--- config.mk ---
export PLATFORM = asap7
export DESIGN_NAME = db_bs_gen
export DESIGN_NICKNAME = d
export VERILOG_FILES = /design/src/rtl/db_bs_gen_pkg.sv /design/src/rtl/db_bs_mv_cmp.sv /design/src/rtl/db_bs_gen.sv
export SDC_FILE = /design/constraint.sdc
export NUM_CORES = 1
export LEC_CHECK = 0
export BUFFER_PORTS_ARGS = -buffer_cell BUFx2_ASAP7_75t_R
export CORE_ASPECT_RATIO = 1.75
export CORE_MARGIN = 1.5
export CORE_UTILIZATION = 50
export CORNER = TC
export CTS_CLUSTER_DIAMETER = 5
export DETAILED_ROUTE_END_ITERATION = 16
export PLACE_DENSITY = 0.73
export SLEW_MARGIN = 20
export SYNTH_ARGS = -nofsm -noshare
export SYNTH_HDL_FRONTEND = slang
export SYNTH_HIERARCHICAL = 1
export SYNTH_MINIMUM_KEEP_SIZE = 0
export SYNTH_SLANG_ARGS = --single-unit
--- constraint.sdc ---
# times in ps, capacitances in fF
create_clock -name clk -period 610 [get_ports clk]
set_input_delay 91.5 -clock clk [delete_from_list [all_inputs] [get_ports clk]]
set_output_delay 91.5 -clock clk [all_outputs]
set_load 1 [all_outputs]
--- src/rtl/db_bs_gen_pkg.sv ---
// Shared constants for the deblocking boundary-strength generator:
// MV RAM address bases, MV threshold, BS encodings, block count.
package db_bs_gen_pkg;

  localparam int FMV_WIDTH_DEF = 10;

  localparam int ADDR_TOP_BASE  = 64;
  localparam int ADDR_LEFT_BASE = 72;
  localparam int MV_THR_DEF     = 4;
  localparam int BLK_CNT        = 64;
  localparam logic [5:0] BLK_LAST = 6'(BLK_CNT - 1);

  typedef logic [1:0] bs_t;

  localparam bs_t BS_NONE  = 2'd0;
  localparam bs_t BS_WEAK  = 2'd1;
  localparam bs_t BS_INTRA = 2'd2;

  // Picture-boundary edges are never filtered; intra overrides the MV result.
  function automatic bs_t edge_bs(input logic no_filter, input logic intra,
                                  input logic mv_hit);
    if (no_filter)  return BS_NONE;
    else if (intra) return BS_INTRA;
    else if (mv_hit) return BS_WEAK;
    else            return BS_NONE;
  endfunction

endpackage

--- src/rtl/db_bs_mv_cmp.sv ---
// Combinational MV compare: BS=1 when either component differs by at least
// MV_THR quarter-pels. Differences are formed one bit wider than a component
// so the full signed range cannot overflow.
module db_bs_mv_cmp #(
  parameter int FMV_WIDTH = 10,
  parameter int MV_THR    = 4
) (
  input  logic [2*FMV_WIDTH-1:0] mv_a_i,
  input  logic [2*FMV_WIDTH-1:0] mv_b_i,
  output logic                   bs_o
);

  localparam logic [FMV_WIDTH:0] THR = (FMV_WIDTH+1)'(MV_THR);
  localparam logic [FMV_WIDTH:0] ONE = (FMV_WIDTH+1)'(1);

  logic [FMV_WIDTH-1:0] ax, ay, bx, by;
  logic [FMV_WIDTH:0]   dx, dy, adx, ady;

  // Sign-extended component differences, their magnitudes and the threshold test
  always_comb begin
    ax  = mv_a_i[FMV_WIDTH-1:0];
    ay  = mv_a_i[2*FMV_WIDTH-1:FMV_WIDTH];
    bx  = mv_b_i[FMV_WIDTH-1:0];
    by  = mv_b_i[2*FMV_WIDTH-1:FMV_WIDTH];
    dx  = {ax[FMV_WIDTH-1], ax} - {bx[FMV_WIDTH-1], bx};
    dy  = {ay[FMV_WIDTH-1], ay} - {by[FMV_WIDTH-1], by};
    adx = dx[FMV_WIDTH] ? (~dx + ONE) : dx;
    ady = dy[FMV_WIDTH] ? (~dy + ONE) : dy;
    bs_o = (adx >= THR) || (ady >= THR);
  end

endmodule

--- src/rtl/db_bs_gen.sv ---
// Boundary-strength generator. Walks the 64 8x8 blocks of one 64x64 LCU in
// raster order, reading current, left and top MVs from the MV RAM B port,
// and emits one vertical-edge and one horizontal-edge BS per block.
// Optional macro DB_BS_INTRA_EN adds intra_i: when latched high every
// non-picture-boundary edge gets BS=2.
//
// state   | meaning
// --------+-------------------------------------------------------
// IDLE    | waiting for start_i
// RD_CUR  | address the current block's MV
// RD_LEFT | address left neighbour, capture current MV
// RD_TOP  | address top neighbour, capture left MV
// WAIT    | last block's top MV arrives, BS of block 63 computed
module db_bs_gen
  import db_bs_gen_pkg::*;
#(
  parameter int FMV_WIDTH  = FMV_WIDTH_DEF,
  parameter int ADDR_WIDTH = 7,
  parameter int MV_THR     = MV_THR_DEF
) (
  input  logic                   clk,
  input  logic                   rst,
`ifdef DB_BS_INTRA_EN
  input  logic                   intra_i,
`endif
  input  logic                   start_i,
  input  logic                   pic_left_i,
  input  logic                   pic_top_i,
  output logic                   busy_o,
  output logic                   done_o,
  output logic                   cen_o,
  output logic                   ren_o,
  output logic                   wen_o,
  output logic [ADDR_WIDTH-1:0]  addr_o,
  input  logic [2*FMV_WIDTH-1:0] mv_i,
  output logic                   bs_valid_o,
  output logic [5:0]             bs_idx_o,
  output logic [1:0]             bs_v_o,
  output logic [1:0]             bs_h_o
);

  localparam logic [2:0] ST_IDLE    = 3'd0;
  localparam logic [2:0] ST_RD_CUR  = 3'd1;
  localparam logic [2:0] ST_RD_LEFT = 3'd2;
  localparam logic [2:0] ST_RD_TOP  = 3'd3;
  localparam logic [2:0] ST_WAIT    = 3'd4;

  logic [2:0]             state_q, state_d;
  logic [5:0]             blk_q, blk_d;
  logic                   pic_left_q, pic_left_d;
  logic                   pic_top_q, pic_top_d;
  logic [2*FMV_WIDTH-1:0] cur_q, cur_d;
  logic [2*FMV_WIDTH-1:0] left_q, left_d;
  logic                   pend_q, pend_d;
  logic [5:0]             pend_idx_q, pend_idx_d;
  logic                   bs_valid_q, bs_valid_d;
  logic                   done_q, done_d;
  logic [5:0]             bs_idx_q, bs_idx_d;
  bs_t                    bs_v_q, bs_v_d;
  bs_t                    bs_h_q, bs_h_d;
  logic                   intra_en;
`ifdef DB_BS_INTRA_EN
  logic                   intra_q, intra_d;
  assign intra_en = intra_q;
`else
  assign intra_en = 1'b0;
`endif

  logic cmp_left, cmp_top;
  logic [2:0] blk_x, blk_y, pend_x, pend_y;

  assign blk_x  = blk_q[2:0];
  assign blk_y  = blk_q[5:3];
  assign pend_x = pend_idx_q[2:0];
  assign pend_y = pend_idx_q[5:3];

  // Left edge: captured current MV vs captured left MV
  db_bs_mv_cmp #(.FMV_WIDTH(FMV_WIDTH), .MV_THR(MV_THR)) u_cmp_left (
    .mv_a_i (cur_q),
    .mv_b_i (left_q),
    .bs_o   (cmp_left)
  );

  // Top edge: top MV is used straight off the RAM data bus
  db_bs_mv_cmp #(.FMV_WIDTH(FMV_WIDTH), .MV_THR(MV_THR)) u_cmp_top (
    .mv_a_i (cur_q),
    .mv_b_i (mv_i),
    .bs_o   (cmp_top)
  );

  // Sequencer: state, block counter, boundary latches and MV capture
  always_comb begin
    state_d    = state_q;
    blk_d      = blk_q;
    pic_left_d = pic_left_q;
    pic_top_d  = pic_top_q;
    cur_d      = cur_q;
    left_d     = left_q;
    pend_d     = 1'b0;
    pend_idx_d = pend_idx_q;
`ifdef DB_BS_INTRA_EN
    intra_d    = intra_q;
`endif
    case (state_q)
      ST_IDLE: begin
        if (start_i) begin
          state_d    = ST_RD_CUR;
          blk_d      = 6'd0;
          pic_left_d = pic_left_i;
          pic_top_d  = pic_top_i;
`ifdef DB_BS_INTRA_EN
          intra_d    = intra_i;
`endif
        end
      end
      ST_RD_CUR:  state_d = ST_RD_LEFT;
      ST_RD_LEFT: begin
        cur_d   = mv_i;
        state_d = ST_RD_TOP;
      end
      ST_RD_TOP: begin
        left_d     = mv_i;
        pend_d     = 1'b1;
        pend_idx_d = blk_q;
        if (blk_q == BLK_LAST) begin
          state_d = ST_WAIT;
        end else begin
          state_d = ST_RD_CUR;
          blk_d   = blk_q + 6'd1;
        end
      end
      ST_WAIT: state_d = ST_IDLE;
      default: state_d = ST_IDLE;
    endcase
  end

  // BS results for the block whose top MV is on the bus this cycle
  always_comb begin
    bs_valid_d = pend_q;
    done_d     = pend_q && (pend_idx_q == BLK_LAST);
    bs_idx_d   = bs_idx_q;
    bs_v_d     = bs_v_q;
    bs_h_d     = bs_h_q;
    if (pend_q) begin
      bs_idx_d = pend_idx_q;
      bs_v_d   = edge_bs(pic_left_q && (pend_x == 3'd0), intra_en, cmp_left);
      bs_h_d   = edge_bs(pic_top_q && (pend_y == 3'd0), intra_en, cmp_top);
    end
  end

  // RAM address per read state; zero outside reads
  always_comb begin
    addr_o = '0;
    case (state_q)
      ST_RD_CUR:  addr_o = ADDR_WIDTH'(blk_q);
      ST_RD_LEFT: addr_o = (blk_x != 3'd0) ? ADDR_WIDTH'(blk_q - 6'd1)
                         : ADDR_WIDTH'(ADDR_LEFT_BASE) + ADDR_WIDTH'(blk_y);
      ST_RD_TOP:  addr_o = (blk_y != 3'd0) ? ADDR_WIDTH'(blk_q - 6'd8)
                         : ADDR_WIDTH'(ADDR_TOP_BASE) + ADDR_WIDTH'(blk_x);
      default:    addr_o = '0;
    endcase
  end

  // State and output registers
  always_ff @(posedge clk or posedge rst) begin
    if (rst) begin
      state_q    <= ST_IDLE;
      blk_q      <= '0;
      pic_left_q <= 1'b0;
      pic_top_q  <= 1'b0;
      cur_q      <= '0;
      left_q     <= '0;
      pend_q     <= 1'b0;
      pend_idx_q <= '0;
      bs_valid_q <= 1'b0;
      done_q     <= 1'b0;
      bs_idx_q   <= '0;
      bs_v_q     <= BS_NONE;
      bs_h_q     <= BS_NONE;
`ifdef DB_BS_INTRA_EN
      intra_q    <= 1'b0;
`endif
    end else begin
      state_q    <= state_d;
      blk_q      <= blk_d;
      pic_left_q <= pic_left_d;
      pic_top_q  <= pic_top_d;
      cur_q      <= cur_d;
      left_q     <= left_d;
      pend_q     <= pend_d;
      pend_idx_q <= pend_idx_d;
      bs_valid_q <= bs_valid_d;
      done_q     <= done_d;
      bs_idx_q   <= bs_idx_d;
      bs_v_q     <= bs_v_d;
      bs_h_q     <= bs_h_d;
`ifdef DB_BS_INTRA_EN
      intra_q    <= intra_d;
`endif
    end
  end

  assign busy_o     = (state_q != ST_IDLE);
  assign cen_o      = !((state_q == ST_RD_CUR) || (state_q == ST_RD_LEFT) ||
                        (state_q == ST_RD_TOP));
  assign ren_o      = !busy_o;
  assign wen_o      = 1'b1;
  assign done_o     = done_q;
  assign bs_valid_o = bs_valid_q;
  assign bs_idx_o   = bs_idx_q;
  assign bs_v_o     = bs_v_q;
  assign bs_h_o     = bs_h_q;

endmodule

# [Word-level counts from Yosys, hierarchy flattened]
# Index checks and enable logic that the tools add are counted.
# W data, S select, Z words.
[op_classes] add_sub_neg=13 order_cmp=4 n_eq_ne=7 n_mux=18 bitwise=4 reduce_logical=18
[ops] op="$add A11 B1 Y11 const B" n=4
[ops] op="$ge A11 B3 Y1 const B" n=4
[ops] op="$mux W11" n=4
[ops] op="$not A11 Y11" n=4
[ops] op="$sub A10 B10 Y11" n=4
[ops] op="$pmux W7 S3" n=1
[ops] op="$add A7 B3 Y7 const A" n=2
[ops] op="$mux W7" n=2
[ops] op="$eq A6 B6 Y1 const B" n=2
[ops] op="$mux W6" n=2
[ops] op="$pmux W3 S4" n=1
[ops] op="$pmux W6 S2" n=1
[ops] op="$logic_not A3 Y1" n=3
[ops] op="$reduce_bool A3 Y1" n=3
[ops] op="$sub A6 B1 Y7 const B" n=1
[ops] op="$sub A6 B4 Y7 const B" n=1
[ops] op="$add A6 B1 Y6 const B" n=1
[ops] op="$eq A3 B2 Y1 const B" n=2
[ops] op="$mux W3" n=2
[ops] op="$mux W1" n=5
[ops] op="$logic_or A1 B1 Y1" n=4
[ops] op="$ne A2 B2 Y1 const B" n=2
[ops] op="$eq A3 B1 Y1 const B" n=1
[ops] op="$logic_and A1 B1 Y1" n=3
[ops] op="other kinds (4)" n=5
[totals] regBits=70 in_bits=25 out_inout_bits=23

# [Longest topological paths before layout]
# Gate-level depths: netlist of the first run.
[logic_depth] depth_word=8 mapped_depth=21 ltp_nobuf=20

# [By module]
# The synthesis of the first run kept the hierarchy.
[modules_own_cells] module="db_bs_gen" n_inst=1 cells_each=341 area_each_um2=48.318
[modules_own_cells] module="db_bs_mv_cmp" n_inst=2 cells_each=223 area_each_um2=24.159

# [Worst setup path after synthesis of the first run]
# Ideal clock, no wire load.
[synth_path] kind="input port to flip-flop" startpoint="input port mv_i[1]" endpoint="register bs_h_q[0] (netlist: bs_h_o[0])" setup_ps=27.1 t_arrival_ps=540.6 required_time_ps=582.9 setup_slack_ps=42.3 path_stages=18 path_buffers=1 path_cell_list="BUFx2 AO21x1 AO222x2 NAND3x1 AO31x2 OAI21x1 MAJx2 FAx1 OR2x2 INVx1 AO211x2 AO211x2 NAND3x1 OA22x2 AO211x2 INVx1 OR3x1 OAI21x1"
[synth_via] elab_chain_len=8
[synth_lines] item="from (decl)" line="db_bs_gen.sv:35" rtl="input logic [2*FMV_WIDTH-1:0] mv_i,"
[synth_lines] item="$sub A10 B10 Y11 (*)" line="db_bs_mv_cmp.sv:25" rtl="dx = {ax[FMV_WIDTH-1], ax} - {bx[FMV_WIDTH-1], bx};"
[synth_lines] item="$not A11 Y11" line="db_bs_mv_cmp.sv:27" rtl="adx = dx[FMV_WIDTH] ? (~dx + ONE) : dx;"
[synth_lines] item="$add A11 B1 Y11" line="db_bs_mv_cmp.sv:27"
[synth_lines] item="$mux W11 (*)" line="db_bs_mv_cmp.sv:27"
[synth_lines] item="$ge A11 B3 Y1 (*)" line="db_bs_mv_cmp.sv:29" rtl="bs_o = (adx >= THR) || (ady >= THR);"
[synth_lines] item="$logic_or A1 B1 Y1 (*)" line="db_bs_mv_cmp.sv:29"
[synth_lines] item="named net cmp_top" line="db_bs_gen.sv:69" rtl="logic cmp_left, cmp_top;"
[synth_lines] item="$mux W1 (*)" line="db_bs_gen_pkg.sv:24" rtl="else if (mv_hit) return BS_WEAK;"
[synth_lines] item="$mux W1 (*)" line="db_bs_gen_pkg.sv:22" rtl="if (no_filter) return BS_NONE;"
[synth_lines] item="to (signal assigned)" line="db_bs_gen.sv:196" rtl="bs_h_q <= bs_h_d;"
[synth_lines] item="to (decl)" line="db_bs_gen.sv:60" rtl="bs_t bs_h_q, bs_h_d;"
# Mark *: on every way through the listed nets, which the timed path passes. The rest lies on a longest branch.
# A chain may end at the register's enable or synchronous reset.

# [Final worst setup path of the first run]
[layout_path] startpoint="register cur_q[11]" endpoint="register bs_v_q[0] (netlist: bs_v_o[0])"
[layout_via] elab_chain_len=8
[layout_lines] item="from (decl)" line="db_bs_gen.sv:52" rtl="logic [2*FMV_WIDTH-1:0] cur_q, cur_d;"
[layout_lines] item="from (signal assigned)" line="db_bs_gen.sv:188" rtl="cur_q <= cur_d;"
[layout_lines] item="$sub A10 B10 Y11 (*)" line="db_bs_mv_cmp.sv:26" rtl="dy = {ay[FMV_WIDTH-1], ay} - {by[FMV_WIDTH-1], by};"
[layout_lines] item="$not A11 Y11" line="db_bs_mv_cmp.sv:28" rtl="ady = dy[FMV_WIDTH] ? (~dy + ONE) : dy;"
[layout_lines] item="$add A11 B1 Y11" line="db_bs_mv_cmp.sv:28"
[layout_lines] item="$mux W11 (*)" line="db_bs_mv_cmp.sv:28"
[layout_lines] item="$ge A11 B3 Y1 (*)" line="db_bs_mv_cmp.sv:29"
[layout_lines] item="$logic_or A1 B1 Y1 (*)" line="db_bs_mv_cmp.sv:29"
[layout_lines] item="named net cmp_left" line="db_bs_gen.sv:69"
[layout_lines] item="$mux W1 (*)" line="db_bs_gen_pkg.sv:24"
[layout_lines] item="$mux W1 (*)" line="db_bs_gen_pkg.sv:22"
[layout_lines] item="to (signal assigned)" line="db_bs_gen.sv:195" rtl="bs_v_q <= bs_v_d;"
[layout_lines] item="to (decl)" line="db_bs_gen.sv:59" rtl="bs_t bs_v_q, bs_v_d;"
# Marks and branches as above.

==> results of run 1 <==
[metal layers]
metal  up-vias  share of wire
M4          40          0.048
M5           0          0.022
M6           0              0
M3         251           0.57
M1        2775              -
M7           -              0
M2        3977           0.36
[final cells by class]
cell class / count / share of cell area
tie: 71 / 0.02900
timing repair buffer: 56 / 0.03976
tap: 134 / 0.03649
multi-input combinational: 554 / 0.5812
inverter: 133 / 0.05556
clock buffer: 9 / 0.008578
clock inverter: 7 / 0.008715
sequential: 68 / 0.2407
[synth_stat cells (all sizes together) (7+ instances only)]
library cell	number	share of area
INV	133	0.061
AO21	78	0.071
OA21	74	0.078
DFFASRHQN	68	0.27
NAND2	56	0.051
OR2	51	0.046
AND2	38	0.034
XNOR2	36	0.060
BUF	30	0.027
AND3	29	0.029
OR3	25	0.023
OAI21	19	0.023
NOR2	16	0.015
XOR2	15	0.025
NAND3	14	0.023
OR4	12	0.013
AO211	10	0.024
AOI21	10	0.012
OA211	10	0.012
AO221	8	0.012
AOI211	7	0.013
AOI221	7	0.015
[per-stage QoR]
stage	cells	cell area [um^2]
6_report	1032	107.1
5_1_grt	1032	107.1
4_1_cts	1032	107.1
3_5_place_dp	1016	105.2
3_3_place_gp	1016	105.2
2_1_floorplan	856	99.65
[logic make-up after synthesis]
logic type | share of synthesized area
buffers and inverters | 0.08841
adder cells (fa/ha/maj) | 0.01660
AND/OR/NAND/NOR | 0.2461
AO/OA/AOI/OAI | 0.2963
other | 0.0009053
XOR/XNOR | 0.08494
flip-flops | 0.2667
[sequential cells by signal, summed over array words and instances, names as in the netlist, 3 cells and up]
name and count:
blk_q 6, state_q 3, bs_idx_o 6, cur_q 20
left_q 20, pend_idx_q 6
[path summary, 6_finish.rpt]
kind | from | cells past startpoint | endpoint
setup reg to reg | cur_q[11]$_DFFE_PP0P_ | 20 | bs_v_o[0]$_DFFE_PP0P_
hold / removal | rst | 2 | blk_q[5]$_DFFE_PP0P_
min in group clk | pic_top_i | 2 | pic_top_q$_DFFE_PP0P_
setup / recovery | cur_q[11]$_DFFE_PP0P_ | 20 | bs_v_o[0]$_DFFE_PP0P_
max in group asynchronous | rst | 3 | left_q[7]$_DFFE_PP0P_
hold reg to reg | bs_v_o[0]$_DFFE_PP0P_ | 1 | bs_v_o[0]$_DFFE_PP0P_
[where the power goes]
group	internal, uW	total [uW]	leakage (uW)	switching, uW
Clock	33.8	93.4	0.00198	59.6
Sequential	226	268	0.0124	41.7
Combinational	609	1230	0.0580	620
Total	869	1590	0.0723	722
[layout by cell type (no fill, tap or decap), types with 4 or more instances in the layout]
master,instances
BUFx3,12
FAx1,4
NAND2x1,55
AOI211x1,7
OA211x2,10
NOR2x1,15
TIEHIx1,69
AND5x1,4
BUFx4,9
OA31x2,6
AO21x1,78
OA21x2,74
OR3x1,23
AOI21x1,10
XNOR2x2,36
AND4x1,5
OR2x2,51
XOR2x2,13
AND3x1,25
INVx2,5
AO221x1,6
OR4x1,12
OAI21x1,19
AO31x2,4
MAJx2,6
INVx1,126
AO211x2,10
NAND3x1,14
DFFASRHQNx1,68
AND2x2,38
BUFx2,44
AOI221x1,7
==> results.yml, run 1 <==
sta:
  layout_worst_path_cycle_share: 0.9440
  timing.slew.headroom: 0.3346
  totalNegativeSetupSlack_ps: 0
  worst-slew-pin-transition_ps: 212.9
  hold-worst-slack_ps: 19.00
  drv_slew: 0
  hold_viol: 0
  final_critical_path_setup_slack_ps: 34.13
  fin_skew_ps: 4.629
  grt_setup_unrepaired: "false"
  max_freq_mhz: 1737
  finalCriticalPeriod_ps: 575.9
  finalSetupViolCount: 0
worst_setup_path:
  timing.critical_path.max_delay_family: "compound AO/OA/AOI/OAI gates"
  reg2reg_slack_ps: 34
  critPathMostFrequentCell: "AO21x1"
  worst_path_largest_cell_delay_ps: 59
  critical_path_peak_fanout: 6
  timing.critical_path.buf_inv: 3
  end_kind: "flip-flop"
  arrival_ps: 635
  path_cells: "INVx1 -> INVx2 -> AO21x1 -> AOI221x1 -> OA21x2 -> OAI21x1 -> NAND2x1 -> AO21x1 -> AOI21x1 -> MAJx2 -> FAx1 -> AO21x1 -> XNOR2x2 -> AO221x1 -> OR3x1 -> AO211x2 -> AO211x2 -> INVx1 -> OR3x1 -> OAI21x1"
  slowest_stage: "DFFASRHQNx1"
  start_kind: "flip-flop"
  worst_ep_required_time_ps: 669
  worst-setup-path-type: "reg2reg"
cts:
  clock_sink_count: 68
  post_cts_hold_buffer_count: 0
  cts_buffers: 9
  postCtsSetupRepairBufs: 0
  tritoncts: "built"
  cell_at_the_root_of_the_clock_tree: "BUFx4"
  cts_resized: 0
  clk_path_buf_depth: 2
  clk_latency_ps: 67
  number_of_levels_the_h_tree_was_split_into: 3
  clkSlewWorstSetupHoldPaths_ps: 28
cells_and_area:
  regArea_um2: 25.78
  final_layout_size_suffix_gt1_frac: 0.3808
  fillers: 1057
  final_net_count: 922
  syn2layout_area_growth_pct: 10.80
  multiInputGateArea_um2: 62.23
  antennaDiodeCount: 0
  final_util: 0.5650
status:
  status: "complete, no violations"
synthesis:
  netlist-cell-type-count: 46
  mappedNetlistArea_um2: 96.64
  synthFlopType: "DFFASRHQNx1"
  synthesis.instances: 787
  yosys_warnings: 34
  synth_seq_area_share: 0.2667
  ys_async_sr_fraction: 1.000
  post_synthesis_area_per_instance_um2: 0.1228
  postSynthRegisterBits: 68
drt:
  avgRoutedWirePerCell_um: 1.890
  route.m3.wl_um: 1115
  detail_route.iter0.violations: 121
  route.vias.total: 7043
  dr_wl_m4_um: 94
  wl_on_m2_um: 697
  drc: 0
  drtPass1Iterations: 4
  via_per_inst: 6.825
  drt.antenna.violating_nets: 0
  routed_wirelength_um: 1950
grt:
  grtUsageTotal: 0.08231
  grt_start_max_net_pins: 68
  grt_pass1_vias: 6575
  grt-ovfl-total: 0
  globalRoute.busiestLayer: "M3"
  global_route.usage.m3: 0.1950
  grtUsagem4: 0.01504
  wire_length_of_the_first_global_routing_pass_um: 3105
  grt_util_m2: 0.1612
die:
  die_h_um: 21.39
  dieWidth_um: 13.51
  fp.dieArea_um2: 289.0
  io_pins: 48
  core_area_um2: 189.5
  floorplan.rows: 67
  effective_utilization_at_floorplan: 0.5099
power_and_ir_drop:
  cellLeakagePower_uw: 0.07231
  fin_total_pwr_uw: 1591
  pwr_density_cell_nw_per_um2: 14850
  power.ir.vdd_worst_uv: 4833
place:
  place_congestion: 0.5527
  pre_cts_slack_ps: 30.40
  detailed_place_hpwl_um: 1487
  port-buffer-count: 44
job:
  max_cap_violations: 0
min_path:
  min_path_type: "in2async"
No activity file was read; power rests on OpenSTA's default activity.
==> run 2: changes to the inputs <==
Settings changed: REMOVE_ABC_BUFFERS set to 1, SYNTH_HIERARCHICAL 1 to unset, SYNTH_MINIMUM_KEEP_SIZE 0 to unset.
==> results.yml, run 2 <==
sta:
  fin_skew_ps: 3.533
  timing.slew.headroom: 0.3529
  drv_slew: 0
  max_freq_mhz: 1789
  finalSetupViolCount: 0
  grt_setup_unrepaired: "false"
  finalCriticalPeriod_ps: 558.8
  hold_viol: 0
  totalNegativeSetupSlack_ps: 0
  worst-slew-pin-transition_ps: 207.1
  final_critical_path_setup_slack_ps: 51.16
  layout_worst_path_cycle_share: 0.9161
min_path:
  min_path_type: "in2reg"
die:
  die_h_um: 19.73
  floorplan.rows: 61
  core_area_um2: 156.5
  io_pins: 48
  dieWidth_um: 12.56
  effective_utilization_at_floorplan: 0.5110
  fp.dieArea_um2: 247.8
synthesis:
  mappedNetlistArea_um2: 79.99
  yosys_warnings: 1
  synthesis.instances: 603
  postSynthRegisterBits: 68
  synth.top_cell.area_share: 0.3223
  post_synthesis_area_per_instance_um2: 0.1326
  synth_seq_area_share: 0.3223
  synthDominantAreaCellType: "DFFASRHQNx1"
  ys_async_sr_fraction: 1.000
  netlist-cell-type-count: 44
  yosys.cell_count.top_type: "INVx1"
  post_synth_main_area_contributors: "DFFASRHQNx1, XNOR2x2, OA21x2, NAND2x1, OR2x2"
  synthFlopType: "DFFASRHQNx1"
  synth_top_cells_by_count: "INVx1, DFFASRHQNx1, OA21x2"
worst_setup_path:
  worst_ep_required_time_ps: 670
  end_kind: "flip-flop"
  start_kind: "flip-flop"
  arrival_ps: 619
  critical_path_peak_fanout: 6
  reg2reg_slack_ps: 51
  worst-setup-path-type: "reg2reg"
cells_and_area:
  reg_top3: "cur_q x20, left_q x20"
  final_layout_size_suffix_gt1_frac: 0.4199
  final_util: 0.5713
  antennaDiodeCount: 0
  fillers: 872
  layout.cells.most_common_list: "INVx1, TIEHIx1, DFFASRHQNx1, OA21x2, NAND2x1"
  final_design_area_no_fill_um2: 89.43
  final_net_count: 729
  syn2layout_area_growth_pct: 11.81
  mostFrequentLayoutCell: "INVx1"
grt:
  grt_start_max_net_pins: 44
  grtUsageTotal: 0.08046
  grt_pass1_vias: 5398
  wire_length_of_the_first_global_routing_pass_um: 2608
  grt-ovfl-total: 0
place:
  pre_cts_slack_ps: 51.13
  placed_area_um2: 87.74
  port-buffer-count: 44
  place_congestion: 0.5454
  detailed_place_hpwl_um: 1256
cts:
  cts_buffers: 9
  clk_latency_ps: 63
  cts_resized: 0
  number_of_levels_the_h_tree_was_split_into: 3
  clock_sink_count: 68
  post_cts_hold_buffer_count: 0
  clk_path_buf_depth: 2
  clkSlewWorstSetupHoldPaths_ps: 23
  postCtsSetupRepairBufs: 0
  tritoncts: "built"
  cell_at_the_root_of_the_clock_tree: "BUFx4"
drt:
  drt.antenna.violating_nets: 0
  detail_route.iter0.violations: 142
  routed_wirelength_um: 1626
  drtPass1Iterations: 3
  route.vias.total: 5594
  dr_wl_m4_um: 91
  avgRoutedWirePerCell_um: 1.966
  route.m3.wl_um: 969
  wl_on_m2_um: 513
  drc: 0
  via_per_inst: 6.764
status:
  status: "complete, no violations"
job:
  max_cap_violations: 0
power_and_ir_drop:
  cellLeakagePower_uw: 0.05992
  power.ir.vdd_worst_uv: 4503
  pwr_density_cell_nw_per_um2: 15090
run 2: kinds of logic after synthesis:
kind of cell,synth area share
fa+ha+maj,0.03974
other cells,0.001094
flops,0.3223
compound gates,0.2251
buf+inv,0.07528
simple gates,0.2218
xor+xnor,0.1147
run 2: area by class of cell:
class / instances / area (um^2) / area share
Tap cell: 122 / 3.558 / 0.03978
Timing Repair Buffer: 54 / 4.082 / 0.04565
Clock inverter: 5 / 0.4228 / 0.004728
Inverter: 71 / 3.120 / 0.03489
Sequential cell: 68 / 25.78 / 0.2882
Clock buffer: 11 / 1.268 / 0.01418
Multi-Input combinational cell: 425 / 48.10 / 0.5378
Tie cell: 71 / 3.106 / 0.03472
run 2: through the flow:
stage / hold WS [ps] / power, uW / cells
finish: 42.07 / 1350 / 827
global route: 38.47 / 1400 / 827
CTS: 39.40 / 1351 / 827
detailed placement: 60.98 / 1258 / 811
global placement: 59.68 / 1243 / 811
floorplan: 54.03 / 1129 / 635
run 2: power breakdown:
| group | total [uW] | switching [uW] | internal (uW) |
|---|---|---|---|
| clock network | 92.8 | 51.4 | 41.4 |
| registers | 314 | 86.7 | 227 |
| logic | 943 | 439 | 504 |
| total | 1350 | 577 | 773 |
run 2: critical path, cell delays in order (launching register included):
cell and delay, ps:
DFFASRHQNx1 85, INVx1 35, NOR2x1 24, OR3x1 35, AO31x2 20, OA211x2 37
MAJx2 33, MAJx2 31, FAx1 32, INVx1 32, OR3x1 35, OA21x2 19
XNOR2x2 25, OR5x1 44, OR4x1 41, OA31x2 26
run 2: path summary, 6_finish.rpt:
kind                            depth (start not counted)             startpoint                     to
min in group asynchronous                               2                    rst   bs_valid_o$_DFF_PP0_
worst max register to register                         15   cur_q[4]$_DFFE_PP0P_  bs_v_o[0]$_DFFE_PP0P_
worst min register to register                          1  bs_h_o[0]$_DFFE_PP0P_  bs_h_o[0]$_DFFE_PP0P_
worst min-delay path                                    2                start_i   blk_q[5]$_DFFE_PP0P_
max in group asynchronous                               3                    rst  left_q[3]$_DFFE_PP0P_
worst max-delay path                                   15   cur_q[4]$_DFFE_PP0P_  bs_v_o[0]$_DFFE_PP0P_
run 2: per-layer routing:
| layer | share of wire | up-vias | GRT usage |
|---|---|---|---|
| M7 | 0 | - | 0 |
| M6 | 0 | 0 | 0 |
| M5 | 0.032 | 0 | 0.02500 |
| M4 | 0.056 | 46 | 0.01647 |
| M3 | 0.60 | 245 | 0.1991 |
| M2 | 0.32 | 3152 | 0.1437 |
| M1 | - | 2151 | - |
==> run 3: changes to the inputs <==
==> constraint.sdc (replaced) <==
# times in ps, capacitances in fF
create_clock -name clk -period 610 [get_ports clk]
set_input_delay 122 -clock clk [delete_from_list [all_inputs] [get_ports clk]]
set_output_delay 122 -clock clk [all_outputs]
set_load 1 [all_outputs]
==> results.yml, run 3 (synthesis gave the netlist of run 2 again) <==
worst_setup_path:
  end_kind: "flip-flop"
  critical_path_end: "bs_v_o[0]$_DFFE_PP0P_"
  arrival_ps: 610
  start_kind: "flip-flop"
  regToRegEndpoint: "bs_v_o[0]$_DFFE_PP0P_"
  worst_ep_required_time_ps: 669
  critPathLaunch: "cur_q[1]$_DFFE_PP0P_"
  r2r-start: "cur_q[1]$_DFFE_PP0P_"
  reg2reg_slack_ps: 59
  worst-r2r-cell-count: 14
  worst-setup-path-type: "reg2reg"
  critical_path_peak_fanout: 6
cells_and_area:
  reg_top3: "cur_q x20, left_q x20"
  final_layout_size_suffix_gt1_frac: 0.4223
  multiInputGateArea_um2: 48.10
  fillers: 853
  syn2layout_area_growth_pct: 12.09
  final_design_area_no_fill_um2: 89.65
  mostFrequentLayoutCell: "INVx1"
  antennaDiodeCount: 0
  final_net_count: 733
  regArea_um2: 25.78
  layout.cells.most_common_list: "INVx1, TIEHIx1, DFFASRHQNx1, OA21x2, NAND2x1"
cts:
  clock_sink_count: 68
  tritoncts: "built"
  clk_latency_ps: 64
  clkSlewWorstSetupHoldPaths_ps: 24
  cts_buffers: 9
  post_cts_hold_buffer_count: 0
  cell_at_the_root_of_the_clock_tree: "BUFx4"
  number_of_levels_the_h_tree_was_split_into: 3
  cts_resized: 0
  clk_path_buf_depth: 2
  postCtsSetupRepairBufs: 0
drt:
  drtPass1Iterations: 3
  drt.antenna.violating_nets: 0
  routed_wirelength_um: 1630
  via_per_inst: 6.767
  drc: 0
  detail_route.iter0.violations: 199
  avgRoutedWirePerCell_um: 1.964
  route.vias.total: 5617
place:
  port-buffer-count: 44
  place_congestion: 0.5494
  detailed_place_hpwl_um: 1267
  placed_area_um2: 88.09
die:
  floorplan.rows: 61
  effective_utilization_at_floorplan: 0.5110
  io_pins: 48
  die_h_um: 19.73
  dieWidth_um: 12.56
  fp.dieArea_um2: 247.8
  core_area_um2: 156.5
sta:
  layout_worst_path_cycle_share: 0.9032
  grt_setup_unrepaired: "false"
  hold_viol: 0
  totalNegativeSetupSlack_ps: 0
  worst-slew-pin-transition_ps: 230.5
  timing.slew.headroom: 0.2798
  fin_skew_ps: 3.721
  drv_slew: 0
  finalSetupViolCount: 0
  hold-worst-slack_ps: 61.95
  finalCriticalPeriod_ps: 550.9
  max_freq_mhz: 1815
status:
  status: "complete, no violations"
power_and_ir_drop:
  power.ir.vdd_worst_uv: 3696
  pwr_density_cell_nw_per_um2: 15130
  power_switching_share: 0.4286
  comb_power_share: 0.708
  cellLeakagePower_uw: 0.06020
  power.internal_uw: 774.8
  power.net_switching_uw: 581.3
  sequentialPowerShare: 0.227
  clock_power_share: 0.065
grt:
  wire_length_of_the_first_global_routing_pass_um: 2628
  grtUsageTotal: 0.08131
  grt-ovfl-total: 0
  grt_start_max_net_pins: 51
  grt_pass1_vias: 5421
min_path:
  min_path_type: "reg2reg"
job:
  max_cap_violations: 0
-- run 3: power groups by stage --
stage	Clock (uW)	Combinational (uW)	Sequential, uW
floorplan	0	814	315
global placement	0	944	310
detailed placement	0	957	312
CTS	90.1	960	307
global route	94.3	1000	314
finish	88.7	960	308
-- run 3: layout make-up --
cell class / instances / area share
Tie cell: 71 / 0.03464
Inverter: 71 / 0.03480
Clock buffer: 10 / 0.01252
Tap cell: 122 / 0.03968
Multi-Input combinational cell: 425 / 0.5365
Timing Repair Buffer: 58 / 0.04944
Clock inverter: 5 / 0.004879
Sequential cell: 68 / 0.2875
-- run 3: metal layers --
metal / GRT usage / routed length, um / vias to the layer above
M1: - / - / 2159
M2: 0.1465 / 524 / 3184
M3: 0.1993 / 967 / 225
M4: 0.01851 / 88 / 49
M5: 0.02467 / 49 / 0
M6: 0 / 0 / 0
M7: 0 / 0 / -
-- run 3: stage by stage --
step | worst slack (ps) | std cells | total power [uW] | util
detailed placement | 27.90 | 815 | 1269 | 0.5628
floorplan | 42.83 | 635 | 1129 | -
global placement | 38.73 | 815 | 1253 | 0.5628
finish | 59.07 | 830 | 1356 | 0.5727
CTS | 57.27 | 830 | 1358 | 0.5727
global route | 45.13 | 830 | 1410 | 0.5727
-- run 3: worst min-delay path by stage --
stage,start,endpoint,slack (ps),depth (start not counted)
floorplan,bs_h_o[0]$_DFFE_PP0P_,bs_h_o[0]$_DFFE_PP0P_,54,1
global placement,bs_h_o[0]$_DFFE_PP0P_,bs_h_o[0]$_DFFE_PP0P_,60,1
detailed placement,bs_h_o[0]$_DFFE_PP0P_,bs_h_o[0]$_DFFE_PP0P_,62,1
CTS,bs_h_o[0]$_DFFE_PP0P_,bs_h_o[0]$_DFFE_PP0P_,61,1
global route,bs_h_o[0]$_DFFE_PP0P_,bs_h_o[0]$_DFFE_PP0P_,63,1
finish,bs_h_o[0]$_DFFE_PP0P_,bs_h_o[0]$_DFFE_PP0P_,62,1
-- run 3: critical path: stages, from the launching register on --
cell	delay, ps
DFFASRHQNx1	79
OA211x2	45
OR4x1	50
AO31x2	24
OA211x2	38
MAJx2	33
MAJx2	31
FAx1	35
INVx1	21
OR3x1	30
OA21x2	18
XNOR2x2	26
OR5x1	44
OR4x1	43
OA31x2	26
